`src/rtl/fft_twiddle_gen.sv`:
```
// Twiddle source for one radix-2 DIT FFT stage: streams W_N^k = cos - j*sin for every
// butterfly from a quarter-wave cosine ROM with symmetry mapping, two register stages, global stall.
module fft_twiddle_gen #(
  parameter int N_LOG2 = 8,
  parameter int W_BIT  = 12,
  parameter int W_MAX  = 1024
) (
  input  logic                      iCLK,
  input  logic                      iRESET,
  input  logic                      iSTART,
  input  logic [$clog2(N_LOG2)-1:0] iSTAGE,
  input  logic                      iEN,
  output logic signed [W_BIT-1:0]   oW_RE,
  output logic signed [W_BIT-1:0]   oW_IM,
  output logic [N_LOG2-2:0]         oK,
  output logic                      oVALID,
  output logic                      oLAST,
  output logic                      oBUSY
);

  localparam int N    = 1 << N_LOG2;
  localparam int HALF = N / 2;
  localparam int QTR  = N / 4;
  localparam int S_W  = $clog2(N_LOG2);
  localparam int K_W  = N_LOG2 - 1;
  localparam int A_W  = $clog2(QTR + 1);

  localparam logic [K_W-1:0]   B_LAST    = K_W'(HALF - 1);
  localparam logic [K_W:0]     QTR_W     = (K_W + 1)'(QTR);
  localparam logic [K_W:0]     HALF_W    = (K_W + 1)'(HALF);
  localparam logic [S_W:0]     STAGE_LIM = (S_W + 1)'(N_LOG2);
  localparam logic [S_W-1:0]   STAGE_TOP = S_W'(N_LOG2 - 1);
  localparam logic [W_BIT-1:0] Q_LIMIT   = W_BIT'(W_MAX - 1);

  typedef enum logic [1:0] {
    IDLE  = 2'd0,
    RUN   = 2'd1,
    FLUSH = 2'd2
  } state_t;

  state_t          state_r;
  logic [S_W-1:0]  stage_r;
  logic [K_W-1:0]  b_r;
  logic            flush_r;

  logic            issue_s;
  logic [K_W:0]    mask_s;
  logic [K_W:0]    k_wide_s;
  logic            hi_s;
  logic [A_W-1:0]  addr_re_s;
  logic [A_W-1:0]  addr_im_s;

  logic            p1_valid_r;
  logic            p1_last_r;
  logic [K_W-1:0]  p1_k_r;
  logic            p1_hi_r;
  logic [A_W-1:0]  p1_addr_re_r;
  logic [A_W-1:0]  p1_addr_im_r;

  logic [W_BIT-1:0] q_re_s;
  logic [W_BIT-1:0] q_im_s;
  logic [W_BIT-1:0] re_s;
  logic [W_BIT-1:0] im_s;

  // Raw table holds round(1024*cos(2*pi*m/256)) for m = 0..64; the W_MAX-1 clamp
  // keeps unit magnitude strictly inside the multiplier's range.
  function automatic logic [W_BIT-1:0] cos_q(input logic [A_W-1:0] m);
    logic [10:0]      v;
    logic [W_BIT-1:0] w;
    case (m)
      7'd0:  v = 11'd1024; 7'd1:  v = 11'd1024; 7'd2:  v = 11'd1023; 7'd3:  v = 11'd1021; 7'd4:  v = 11'd1019;
      7'd5:  v = 11'd1016; 7'd6:  v = 11'd1013; 7'd7:  v = 11'd1009; 7'd8:  v = 11'd1004; 7'd9:  v = 11'd999;
      7'd10: v = 11'd993;  7'd11: v = 11'd987;  7'd12: v = 11'd980;  7'd13: v = 11'd972;  7'd14: v = 11'd964;
      7'd15: v = 11'd955;  7'd16: v = 11'd946;  7'd17: v = 11'd936;  7'd18: v = 11'd926;  7'd19: v = 11'd915;
      7'd20: v = 11'd903;  7'd21: v = 11'd891;  7'd22: v = 11'd878;  7'd23: v = 11'd865;  7'd24: v = 11'd851;
      7'd25: v = 11'd837;  7'd26: v = 11'd822;  7'd27: v = 11'd807;  7'd28: v = 11'd792;  7'd29: v = 11'd775;
      7'd30: v = 11'd759;  7'd31: v = 11'd742;  7'd32: v = 11'd724;  7'd33: v = 11'd706;  7'd34: v = 11'd688;
      7'd35: v = 11'd669;  7'd36: v = 11'd650;  7'd37: v = 11'd630;  7'd38: v = 11'd610;  7'd39: v = 11'd590;
      7'd40: v = 11'd569;  7'd41: v = 11'd548;  7'd42: v = 11'd526;  7'd43: v = 11'd505;  7'd44: v = 11'd483;
      7'd45: v = 11'd460;  7'd46: v = 11'd438;  7'd47: v = 11'd415;  7'd48: v = 11'd392;  7'd49: v = 11'd369;
      7'd50: v = 11'd345;  7'd51: v = 11'd321;  7'd52: v = 11'd297;  7'd53: v = 11'd273;  7'd54: v = 11'd249;
      7'd55: v = 11'd224;  7'd56: v = 11'd200;  7'd57: v = 11'd175;  7'd58: v = 11'd150;  7'd59: v = 11'd125;
      7'd60: v = 11'd100;  7'd61: v = 11'd75;   7'd62: v = 11'd50;   7'd63: v = 11'd25;   7'd64: v = 11'd0;
      default: v = 11'd0;
    endcase
    w = W_BIT'(v);
    if (w > Q_LIMIT) begin
      return Q_LIMIT;
    end else begin
      return w;
    end
  endfunction

  // One extra bit for the negation; magnitudes never reach W_MAX so truncation cannot wrap.
  function automatic logic [W_BIT-1:0] negate(input logic [W_BIT-1:0] v);
    logic [W_BIT:0] wide;
    wide = -{1'b0, v};
    return W_BIT'(wide);
  endfunction

  assign issue_s = (state_r == RUN);

  // Twiddle index for the current butterfly and its ROM addresses.
  always_comb begin
    mask_s   = ((K_W + 1)'(1) << stage_r) - (K_W + 1)'(1);
    k_wide_s = ({1'b0, b_r} & mask_s) << (STAGE_TOP - stage_r);
    if (k_wide_s <= QTR_W) begin
      hi_s      = 1'b0;
      addr_re_s = A_W'(k_wide_s);
      addr_im_s = A_W'(QTR_W - k_wide_s);
    end else begin
      hi_s      = 1'b1;
      addr_re_s = A_W'(HALF_W - k_wide_s);
      addr_im_s = A_W'(k_wide_s - QTR_W);
    end
  end

  // ROM read and sign application for the second register stage.
  always_comb begin
    q_re_s = cos_q(p1_addr_re_r);
    q_im_s = cos_q(p1_addr_im_r);
    im_s   = negate(q_im_s);
    if (p1_hi_r) begin
      re_s = negate(q_re_s);
    end else begin
      re_s = q_re_s;
    end
  end

  // Run control: accept start, count butterflies, drain two cycles, drive busy.
  always_ff @(posedge iCLK or negedge iRESET) begin
    if (!iRESET) begin
      state_r <= IDLE;
      stage_r <= '0;
      b_r     <= '0;
      flush_r <= 1'b0;
      oBUSY   <= 1'b0;
    end else if (iEN) begin
      case (state_r)
        IDLE: begin
          if (iSTART) begin
            stage_r <= ({1'b0, iSTAGE} >= STAGE_LIM) ? STAGE_TOP : iSTAGE;
            b_r     <= '0;
            flush_r <= 1'b0;
            state_r <= RUN;
            oBUSY   <= 1'b1;
          end
        end
        RUN: begin
          b_r <= b_r + K_W'(1);
          if (b_r == B_LAST) begin
            state_r <= FLUSH;
            flush_r <= 1'b0;
          end
        end
        FLUSH: begin
          if (flush_r) begin
            state_r <= IDLE;
            flush_r <= 1'b0;
            oBUSY   <= 1'b0;
          end else begin
            flush_r <= 1'b1;
          end
        end
        default: begin
          state_r <= IDLE;
          flush_r <= 1'b0;
          oBUSY   <= 1'b0;
        end
      endcase
    end
  end

  // Two-stage coefficient pipeline, frozen together with the control while iEN is low.
  always_ff @(posedge iCLK or negedge iRESET) begin
    if (!iRESET) begin
      p1_valid_r   <= 1'b0;
      p1_last_r    <= 1'b0;
      p1_k_r       <= '0;
      p1_hi_r      <= 1'b0;
      p1_addr_re_r <= '0;
      p1_addr_im_r <= '0;
      oVALID       <= 1'b0;
      oLAST        <= 1'b0;
      oK           <= '0;
      oW_RE        <= '0;
      oW_IM        <= '0;
    end else if (iEN) begin
      p1_valid_r   <= issue_s;
      p1_last_r    <= issue_s && (b_r == B_LAST);
      p1_k_r       <= K_W'(k_wide_s);
      p1_hi_r      <= hi_s;
      p1_addr_re_r <= addr_re_s;
      p1_addr_im_r <= addr_im_s;
      oVALID       <= p1_valid_r;
      oLAST        <= p1_last_r;
      oK           <= p1_k_r;
      oW_RE        <= re_s;
      oW_IM        <= im_s;
    end
  end

endmodule
```
`config.mk`:
```
export PLATFORM = asap7
export DESIGN_NAME = fft_twiddle_gen
export DESIGN_NICKNAME = d
export VERILOG_FILES = /design/src/rtl/fft_twiddle_gen.sv
export SDC_FILE = /design/constraint.sdc
export NUM_CORES = 1
export LEC_CHECK = 0
export ABC_AREA = 1
export BUFFER_PORTS_ARGS = -buffer_cell BUFx4_ASAP7_75t_R
export CAP_MARGIN = 20
export CORE_MARGIN = 1.2
export CORE_UTILIZATION = 23
export CORNER = BC
export DETAILED_ROUTE_END_ITERATION = 10
export SETUP_SLACK_MARGIN = 10.0
export SKIP_CTS_REPAIR_TIMING = 1
export SLEW_MARGIN = 20
export SYNTH_ARGS = -nofsm -noshare
export SYNTH_HDL_FRONTEND = slang
export SYNTH_SLANG_ARGS = --single-unit
```
`constraint.sdc`:
```
# times in ps, capacitances in fF
create_clock -name iCLK -period 290 [get_ports iCLK]
set_input_delay 29 -clock iCLK [delete_from_list [all_inputs] [get_ports iCLK]]
set_output_delay 29 -clock iCLK [all_outputs]
set_load 1 [all_outputs]
```
* Word-level counts from Yosys, hierarchy flattened
Memories as Yosys holds them, arrays and structs flattened. Cells that the tools add are included.
Operators by class: add/subtract/negate cells 8, $lt $le $gt $ge 3, equal/unequal tests 6, shift operators 2, mux-type cells 19, bitwise logic cells 2, reductions and logical operators 8
Operator list (count):
- $neg A12 Y12 | 2
- $gt A11 B10 Y1 const B | 2
- $mux W11 | 2
- $mux W7 | 3
- $pmux W7 S2 | 1
- $mux W12 | 1
- $reduce_and A3 Y1 | 3
- $and A7 B8 Y8 | 1
- $le A8 B7 Y1 const B | 1
- $reduce_and A4 Y1 | 2
- $shl A1 B3 Y8 const A | 1
- $shl A8 B3 Y8 | 1
- $sub A8 B2 Y8 const B | 1
- $add A7 B1 Y7 const B | 1
- $eq A7 B7 Y1 const B | 1
- $sub A1 B7 Y7 const A | 1
- $sub A7 B7 Y7 const A | 1
- $sub A7 B7 Y7 const B | 1
- $mux W1 | 6
- $mux W2 | 3
- $pmux W1 S3 | 2
- $pmux W2 S3 | 1
- $ne A2 B2 Y1 const B | 2
- $sub A3 B3 Y3 const A | 1
- 7 further kinds | 7
Storage, ports and cells: register bits 71, memory bits (read-only) 2816, input port bits 7, output and inout port bits 34, word-level logic and storage cells 66, memories 2
Memory list:
- (no name shown) | depth 128, width 11, rd ports 1, clocked after Yosys merged registers in 0, wr ports 0, RTL line 70 | case (m)
- (no name shown) | depth 128, width 11, rd ports 1, clocked after Yosys merged registers in 0, wr ports 0, RTL line 70

* Logic depth before layout (Yosys ltp)
Gate-level depths: netlist (run 1).
depth after elaboration 6, gate-level depth with buffers 14, depth with buffers taken out 13

* Least setup slack after synthesis (run 1)
No wires, ideal clock.
path type register to register, start point register p1_addr_re_r[3], end point register oW_RE[4], setup time 14.8 ps, data arrival time 233.6 ps, required time 275.2 ps, path slack 41.6 ps, cell stages (with the launch flop) 10, path buffers 2, clock period less this slack 248.4 ps, cells stage by stage DFFASRHQNx1 -> BUFx2 -> BUFx2 -> AO21x1 -> OAI21x1 -> OAI21x1 -> AOI211x1 -> NOR3x1 -> XOR2x2 -> AO21x1
Between the ends: longest elaborated chain between the ends 5
Ends and longest elaborated chain:
- start, declared | RTL line 57 | logic [A_W-1:0] p1_addr_re_r;
- start signal, assigned | RTL line 193 | p1_addr_re_r <= addr_re_s;
- $mem_v2 Z128 W11 *
- $gt A11 B10 Y1 | RTL line 87 | if (w > Q_LIMIT) begin
- $mux W11 * | RTL line 87
- $neg A12 Y12 | RTL line 97 | wide = -{1'b0, v};
- $mux W12 * | RTL line 123 | if (p1_hi_r) begin
- end signal, assigned | RTL line 198 | oW_RE <= re_s;
- end, declared | RTL line 13 | output logic signed [W_BIT-1:0] oW_RE,
Every way passes the cells marked *; elsewhere a longest branch is shown, timed or not. A chain may end at the register's enable or synchronous reset.

==> impl_metrics.tcl, run 1 <==
set metrics [dict create \
    critPathArrivalTime_ps 307 \
    syn_to_final_growth_pct 15.1 \
    cts_tree "done" \
    yosys_warnings 1 \
    finClkSkew_ps 3.42 \
    root_buffer "BUFx4" \
    n_antenna_cell 0 \
    wl_m2_um 812 \
    cap_violations 0 \
    setup_viol 0 \
    critPathKind "flop to flop" \
    netlist_instances 753 \
    vdd_drop_max_uv 6270 \
    cts_sinks 67 \
    grt_pass1_wl_um 2990 \
    netlist_area_um2 87.4 \
    chipWidth_um 21.9 \
    slowest_stage "DFFASRHQNx1" \
    synth_cell_types 35 \
    grtUsageTotal_pct 4.73 \
    synth_area_leader_cell "DFFASRHQNx1" \
    nets 870 \
    p_leak_nw 53.7 \
    post-route-period-util_pct 93.6 \
    dr.pass1.iters 4 \
    clkTransAtPathRegs_ps 19 \
    core_area_um2 373 \
    m4WireLength_um 146 \
    syn_avg_cell_area_um2 0.116 \
    crit_top_cell "AOI21x1" \
    finalPower_mw 3.20 \
    final.fill_count 1649 \
    multi_input_area_um2 53.0 \
    worst_slew_pin_slew_ps 178 \
    path_cells "BUFx6f -> NOR2x1 -> INVx2 -> NAND3x1 -> AOI21x1 -> NAND2x1 -> AOI21x1 -> AOI21x1 -> NOR3x1 -> XOR2x2 -> AO21x1" \
    vias 6590 \
    synth_top_area_share_pct 29.1 \
    fmaxAchievable_ghz 3.68 \
    worstSetupStartpointType "flop" \
    final_cells 1010 \
    start_util_pct 23.4 \
    path_max_fanout 27 \
    overflow 0 \
    grt_max_degree 68 \
    worstSetupEndpointType "flop" \
    required_ps 325 \
    hpwl_um 1410 \
    rr_worst_depth 11 \
    slowest_delay_ps 50 \
    m3WireLength_um 869 \
    worstSkewPairLatency_ps 50 \
    clock_path_buffers 2 \
    seq_area_um2 25.4 \
    numPlacedInstances 984 \
    slew_violations 0 \
    final_common_cell "INVx1" \
    grt_pass1_vias 5830 \
    hold_violations 0 \
    rows 71 \
    layout_common_cells "106 x INVx1, 91 x NAND2x1, 89 x NOR2x1" \
    port_buffers 40 \
    p_per_area_nw_per_um2 31800 \
    hold_class "input port to asynchronous set/reset pin" \
    maxSlewHeadroom_pct 44.2 \
    status "complete, no violations" \
    gp_congestion 0.563 \
    fin_util_pct 27.0 \
    initialDrtViolationCount 104 \
    drcViolationCount 0 \
    rsz0062_at_grt "true" \
    via_per_inst 6.52 \
    tns_ps 0 \
    die_h_um 21.9 \
    numCtsBuffers 9 \
    holdWs_ps 3.14 \
    postRouteAntennaNets 0 \
    io_pins 41 \
    cts_max_level 3 \
    ys_top_cells_by_area "DFFASRHQNx1 29%, NAND2x1 9.1%, NOR2x1 9.0%" \
    ys_seq_area_share_pct 29.1 \
    period_needed_ps 272 \
    drive_gt1_share_pct 21.1 \
    dieArea_um2 479 \
    wl_um 1860 \
    ys_ff_latch 67 \
    wl_per_cell_um 1.84 \
]
per-stage QoR:
| stage | area (µm²) | worst slack, ps |
|---|---|---|
| after floorplan | 90.3 | 41.6 |
| after global placement | 97.4 | 20.6 |
| after detailed placement | 97.4 | 18.4 |
| after CTS | 99.5 | 13.5 |
| after global routing | 101 | 8.92 |
| final | 101 | 18.4 |
where the power goes:
group	switching [mW]	total, mW	internal [mW]
Sequential	0.125	0.627	0.503
Clock	0.141	0.315	0.174
Combinational	1.28	2.25	0.976
synthesized netlist by cell type (all sizes together):
library cell	instances
OA211	2
OA21	30
AND3	24
NOR2	92
NAND2	95
AO221	1
AOI211	1
XNOR2	3
AND2	24
OAI21	59
AND4	2
OR3	3
NOR3	5
AO32	10
XOR2	10
AO21	84
DFFASRHQN	67
OR4	4
INV	117
OR2	1
TIEHI	1
AOI22	6
NAND3	5
OAI22	2
AO22	4
AOI21	56
BUF	45
area by class of cell:
cell class                 count  share of cell area [%]
clock buffer                  13                    1.84
clock inverter                 3                   0.290
inverter                     117                    5.28
multi-input combinational    523                    52.7
sequential                    67                    25.3
tap                          142                    4.12
tie                           67                    2.91
timing repair buffer          78                    7.60
layer usage:
layer,track usage [%],vias up,share of wire (%)
M7,0,-,0
M6,0,0,0
M5,0.891,0,1.5
M4,1.45,33,7.9
M3,8.92,282,47
M2,11.8,3683,44
M1,-,2592,-
registers in the layout, indices dropped and copies added, names as in the netlist, 2 cells and up:
name          cells
oW_IM            11
oW_RE            11
b_r               7
oK                7
p1_k_r            7
p1_addr_im_r      6
p1_addr_re_r      6
stage_r           3
state_r           2
critical path: cells and delay by family (launching register included):
| kind | cells | cell delay (ps) |
|---|---|---|
| simple gates | 4 | 73 |
| flops | 1 | 50 |
| xor+xnor | 1 | 27 |
| compound gates | 4 | 53 |
| buf+inv | 2 | 41 |
worst paths after layout:
kind	end	start	slack (ps)
setup / recovery	oW_RE[4]$_DFFE_PN0P_	p1_k_r[0]$_DFFE_PN0P_	18
hold / removal	oW_IM[7]$_DFFE_PN0P_	iRESET	3
setup reg to reg	oW_RE[4]$_DFFE_PN0P_	p1_k_r[0]$_DFFE_PN0P_	18
min in group iCLK	stage_r[1]$_DFFE_PN0P_	iSTAGE[1]	8
max in group asynchronous	oW_RE[9]$_DFFE_PN0P_	iRESET	234
hold reg to reg	oW_RE[3]$_DFFE_PN0P_	oW_RE[3]$_DFFE_PN0P_	40
cells by family after synthesis:
kind of cell	share of synthesized area (%)
xor gates and xnor gates	2.39
buffers and inverters	10.3
other	0.0501
DFF	29.1
and+or+nand+nor	27.0
AOI/OAI and AO/OA	31.2
Note: power is estimated with default switching activity, not from simulation.
==> run 2, diff against run 1 <==
--- a/config.mk
+++ b/config.mk
@@ -5,7 +5,6 @@
 export SDC_FILE = /design/constraint.sdc
 export NUM_CORES = 1
 export LEC_CHECK = 0
-export ABC_AREA = 1
 export BUFFER_PORTS_ARGS = -buffer_cell BUFx4_ASAP7_75t_R
 export CAP_MARGIN = 20
 export CORE_MARGIN = 1.2
==> impl_metrics.tcl, run 2 <==
set metrics [dict create \
    largest_registers "oW_IM x11, oW_RE x11" \
    grt_pass1_wl_um 3120 \
    p_leak_nw 54.1 \
    finalWorstSetupSlack_ps 17.5 \
    critPathKind "flop to flop" \
    io_pins 41 \
    yosys_warnings 1 \
    finClkSkew_ps 4.30 \
    dieArea_um2 488 \
    cap_violations 0 \
    drcViolationCount 0 \
    final.fill_count 1706 \
    path_buf_inv 2 \
    hold_class "input port to asynchronous set/reset pin" \
    synth_commonest_cells "86 x AO21x1, 67 x DFFASRHQNx1, 59 x INVx1, 58 x BUFx2" \
    vdd_drop_max_uv 6360 \
    drive_gt1_share_pct 32.3 \
    worstSetupStartpointType "flop" \
    ys_ff_latch 67 \
    hold_violations 3 \
    grt_pass1_vias 6113 \
    cts_sinks 67 \
    overflow 0 \
    synth_area_leader_cell "DFFASRHQNx1" \
    cts_tree "done" \
    pre_cts_slack_ps 25.6 \
    synth_top_area_share_pct 28.5 \
    start_util_pct 23.4 \
    synth-simple-area-share_pct 24.6 \
    dr.pass1.iters 4 \
    reg2reg_setup_slack_ps 18 \
    rows 72 \
    crit_family "compound AO/OA/AOI/OAI gates" \
    netlist_instances 724 \
    gp_congestion 0.551 \
    worstSkewPairLatency_ps 49 \
    synth_comb_area_leader "compound AO/OA/AOI/OAI gates" \
    maxSlewHeadroom_pct 55.3 \
    die_h_um 22.1 \
    grtUsageTotal_pct 4.80 \
    setup_viol 0 \
    path_cells "BUFx6f -> INVx1 -> OR5x1 -> OA21x2 -> AO221x1 -> OA211x2 -> NOR2x1 -> XNOR2x2 -> AO21x1" \
    hpwl_um 1370 \
    synth-compound-area-share_pct 33.9 \
    violations "hold timing" \
    layout_common_cells "86 x AO21x1, 67 x DFFASRHQNx1, 67 x TIEHIx1" \
    tns_ps 0 \
    via_per_inst 7.30 \
    critPathArrivalTime_ps 309 \
    path_max_fanout 30 \
    chipWidth_um 22.1 \
    ys_top_cells_by_area "DFFASRHQNx1 29%, AO21x1 8.4%, OA21x2 5.5%" \
    clkTransAtPathRegs_ps 19 \
    root_buffer "BUFx4" \
    reg2reg_to "oW_RE[3]$_DFFE_PN0P_" \
    holdWs_ps -1.36 \
    n_antenna_cell 0 \
    wl_per_cell_um 2.03 \
    slowest_stage "DFFASRHQNx1" \
    fmaxAchievable_ghz 3.67 \
    grt_max_degree 68 \
    initialDrtViolationCount 195 \
    synthArstFlopShare_pct 100 \
    rsz0062_at_grt "false" \
    worst_slew_pin_slew_ps 143 \
    wl_um 1940 \
    ys_seq_area_share_pct 28.5 \
    core_area_um2 381 \
    required_ps 327 \
    clock_path_buffers 2 \
    numCtsBuffers 9 \
    period_needed_ps 272 \
    slew_violations 0 \
    syn_avg_cell_area_um2 0.123 \
    synth_cell_types 47 \
    nets 817 \
    worstSetupEndpointType "flop" \
    syn_to_final_growth_pct 12.8 \
    p_per_area_nw_per_um2 27700 \
    synthAdderAreaFrac_pct 0.147 \
    final_common_cell "AO21x1" \
    synth_xor_area_share_pct 2.73 \
    netlist_area_um2 89.1 \
    yosysMostFrequentCell "AO21x1" \
    postRouteAntennaNets 0 \
    status "finished with violations" \
    port_buffers 40 \
    cts_max_level 3 \
    fin_util_pct 26.4 \
    rr_worst_depth 9 \
    slowest_delay_ps 44 \
    post-route-period-util_pct 94.0 \
    reg2reg_from "p1_addr_re_r[4]$_DFFE_PN0P_" \
    ys.flop_type "DFFASRHQNx1" \
    vias 7002 \
]
run 2: changes by cell type after synthesis, sizes merged, moves of 24 or more:
cell and delta:
NOR2 -57, INV -52, NAND2 -46, AOI21 -36, OAI21 -31, OR3 +31
BUF +27, OA211 +24
run 2: cells by family after synthesis:
family / Yosys count
compound gates: 265
simple gates: 238
buf+inv: 137
flops: 67
xor+xnor: 15
fa+ha+maj: 1
other cells: 1
run 2: area by class of cell:
| class | count | area (µm²) | share of cell area, % |
|---|---|---|---|
| clock buffer | 11 | 1.39 | 1.38 |
| clock inverter | 5 | 0.700 | 0.696 |
| inverter | 65 | 2.95 | 2.93 |
| multi-input combinational | 519 | 54.8 | 54.5 |
| sequential | 67 | 25.4 | 25.3 |
| tap | 144 | 4.20 | 4.18 |
| tie | 67 | 2.93 | 2.92 |
| timing repair buffer | 81 | 8.18 | 8.14 |
run 2: stage by stage:
step / cells / power [mW] / cell area [µm²]
4_1_cts: 958 / 2.79 / 100
2_1_floorplan: 790 / 2.22 / 92.0
3_3_place_gp: 942 / 2.51 / 98.3
6_report: 959 / 2.78 / 101
5_1_grt: 959 / 2.89 / 101
3_5_place_dp: 942 / 2.51 / 98.3
run 2: how the worst max path moves through the flow:
| stage | start | end | slack [ps] | depth (start not counted) |
|---|---|---|---|---|
| after CTS | p1_k_r[0]$_DFFE_PN0P_ | oW_RE[3]$_DFFE_PN0P_ | 23 | 9 |
| final | p1_addr_re_r[4]$_DFFE_PN0P_ | oW_RE[3]$_DFFE_PN0P_ | 18 | 9 |
| after global placement | p1_k_r[0]$_DFFE_PN0P_ | oW_RE[4]$_DFFE_PN0P_ | 26 | 9 |
| after floorplan | p1_addr_re_r[3]$_DFFE_PN0P_ | oW_RE[4]$_DFFE_PN0P_ | 40 | 9 |
| after detailed placement | p1_addr_re_r[4]$_DFFE_PN0P_ | oW_RE[4]$_DFFE_PN0P_ | 26 | 9 |
| after global routing | p1_k_r[0]$_DFFE_PN0P_ | oW_IM[4]$_DFFE_PN0P_ | 10 | 9 |
run 2: worst register-to-register path, stage by stage, from the launching register on:
cell and delay [ps]:
DFFASRHQNx1 44, BUFx6f 22, INVx1 36, OR5x1 41
OA21x2 15, AO221x1 26, OA211x2 33, NOR2x1 10
XNOR2x2 22, AO21x1 13
run 2: layer usage:
metal / vias to the layer above / wire length (µm) / GRT usage [%]
M1: 2653 / - / -
M3: 368 / 890 / 8.76
M2: 3956 / 854 / 12.8
M4: 25 / 171 / 1.19
M6: 0 / 0 / 0
M5: 0 / 28 / 0.727
M7: - / 0 / 0
run 2: report_power, final:
| group | switching [mW] | total, mW | leakage, nW | internal (mW) |
|---|---|---|---|---|
| Combinational | 0.926 | 1.91 | 44.9 | 0.980 |
| Clock | 0.148 | 0.281 | 1.53 | 0.133 |
| Sequential | 0.114 | 0.596 | 7.75 | 0.482 |
| Total | 1.19 | 2.78 | 54.1 | 1.60 |
==> run 3, diff against run 2 <==
--- a/config.mk
+++ b/config.mk
@@ -7,10 +7,13 @@
 export LEC_CHECK = 0
 export BUFFER_PORTS_ARGS = -buffer_cell BUFx4_ASAP7_75t_R
 export CAP_MARGIN = 20
+export CELL_PAD_IN_SITES_DETAIL_PLACEMENT = 1
+export CELL_PAD_IN_SITES_GLOBAL_PLACEMENT = 2
 export CORE_MARGIN = 1.2
 export CORE_UTILIZATION = 23
 export CORNER = BC
 export DETAILED_ROUTE_END_ITERATION = 10
+export PLACE_DENSITY_LB_ADDON = 0.1
 export SETUP_SLACK_MARGIN = 10.0
 export SKIP_CTS_REPAIR_TIMING = 1
 export SLEW_MARGIN = 20
==> constraint.sdc (replaced) <==
# times in ps, capacitances in fF
create_clock -name iCLK -period 290 [get_ports iCLK]
set_input_delay 29 -clock iCLK [delete_from_list [all_inputs] [get_ports iCLK]]
set_output_delay 29 -clock iCLK [all_outputs]
set_load 10 [all_outputs]
==> impl_metrics.tcl, run 3 (synthesis gave the netlist of run 2 again) <==
set metrics [dict create \
    vias 7049 \
    via_per_inst 7.27 \
    reg2reg_from "p1_addr_re_r[3]$_DFFE_PN0P_" \
    reg2reg_setup_slack_ps 17 \
    dpl_cell_area_um2 99.4 \
    fmaxAchievable_ghz 3.67 \
    path_buf_inv 2 \
    nets 828 \
    final_common_cell "AO21x1" \
    required_ps 336 \
    path_max_fanout 19 \
    tns_ps 0 \
    worstSetupStartpointType "flop" \
    grt_pass1_wl_um 3860 \
    maxSlewHeadroom_pct 42.3 \
    p_leak_nw 55.5 \
    worstSkewPairLatency_ps 49 \
    crit_family "compound AO/OA/AOI/OAI gates" \
    reg2reg_to "oW_RE[4]$_DFFE_PN0P_" \
    worstSetupEndpointType "flop" \
    rsz0062_at_grt "false" \
    finClkSkew_ps 3.37 \
    slowest_stage "DFFASRHQNx1" \
    finalPower_mw 3.07 \
    status "complete, no violations" \
    largest_registers "oW_IM x11, oW_RE x11" \
    slowest_delay_ps 60 \
    final.fill_count 2006 \
    gp_congestion 0.532 \
    grt_max_degree 68 \
    cap_violations 0 \
    stdcell_area_um2 101 \
    cts_tree "done" \
    overflow 0 \
    grt_pass1_vias 6792 \
    clkTransAtPathRegs_ps 18 \
    core_area_um2 381 \
    setup_viol 0 \
    drive_gt1_share_pct 33.3 \
    wl_per_cell_um 2.59 \
    layout_common_cells "86 x AO21x1, 67 x DFFASRHQNx1, 67 x TIEHIx1" \
    drcViolationCount 0 \
    postRouteAntennaNets 0 \
    path_depth 9 \
    wl_um 2510 \
    vdd_drop_max_uv 6060 \
    numCtsBuffers 9 \
    chipWidth_um 22.1 \
    endpoint "oW_RE[4]$_DFFE_PN0P_" \
    hold_class "input port to asynchronous set/reset pin" \
    p_per_area_nw_per_um2 30300 \
    worst_slew_pin_slew_ps 185 \
    period_needed_ps 273 \
    dr.pass1.iters 4 \
    syn_to_final_growth_pct 13.8 \
    cts_max_level 3 \
    start_util_pct 23.4 \
    rows 72 \
    finalWorstSetupSlack_ps 17.5 \
    grtUsageTotal_pct 6.23 \
    root_buffer "BUFx4" \
    dieArea_um2 488 \
    n_antenna_cell 0 \
    hpwl_um 1800 \
    critPathArrivalTime_ps 318 \
    pre_cts_slack_ps 17.8 \
    cts_sinks 67 \
    port_buffers 40 \
    io_pins 41 \
    rr_worst_depth 9 \
    path_cells "BUFx6f -> BUFx6f -> AO32x1 -> AO211x2 -> OA22x2 -> OA211x2 -> AO21x1 -> XOR2x1 -> AO21x2" \
    clock_path_buffers 2 \
    post-route-period-util_pct 94.0 \
    critPathKind "flop to flop" \
    crit_top_cell "BUFx6f" \
    startpoint "p1_addr_re_r[3]$_DFFE_PN0P_" \
    initialDrtViolationCount 204 \
    hold_violations 0 \
    die_h_um 22.1 \
    slew_violations 0 \
]
-- run 3: layout make-up --
type                       count  area, µm²  area share (%)
clock buffer                  13       1.57            1.55
clock inverter                 3      0.233           0.230
inverter                      65       2.96            2.92
multi-input combinational    519       54.8            54.0
sequential                    67       25.4            25.0
tap                          144       4.20            4.14
tie                           67       2.93            2.89
timing repair buffer          92       9.35            9.22
-- run 3: per-stage QoR --
step,hold WS (ps),util (%),std cells
final,2.22,26.6,970
after global routing,3.52,26.6,970
after CTS,-8.52,26.5,967
after detailed placement,38.7,26.1,951
after global placement,38.8,26.1,951
after floorplan,12.1,-,790
-- run 3: report_power, final --
part           total, mW  switching, mW  internal (mW)  leakage [nW]
sequential         0.610          0.128          0.482          7.75
combinational       2.18           1.18           1.00          46.3
clock              0.275          0.137          0.138          1.42
total               3.07           1.45           1.62          55.5
-- run 3: worst min-delay path by stage --
stage | startpoint | end | cells after the start | slack [ps]
floorplan | iRESET | b_r[0]$_DFFE_PN0P_ | 0 | 12
global placement | oW_IM[6]$_DFFE_PN0P_ | oW_IM[6]$_DFFE_PN0P_ | 1 | 39
detailed placement | oW_IM[6]$_DFFE_PN0P_ | oW_IM[6]$_DFFE_PN0P_ | 1 | 39
CTS | iRESET | oW_IM[2]$_DFFE_PN0P_ | 1 | -9
global route | iSTAGE[2] | stage_r[2]$_DFFE_PN0P_ | 3 | 4
finish | iRESET | oW_IM[5]$_DFFE_PN0P_ | 2 | 2
-- run 3: per-layer routing --
metal	vias up	routed length [µm]	GRT usage (%)	share of wire [%]
M1	2674	-	-	-
M2	4046	1110	15.4	44
M3	286	1220	12.3	49
M4	43	140	1.35	5.6
M5	0	41	1.20	1.6
M6	0	0	0	0
M7	-	0	0	0
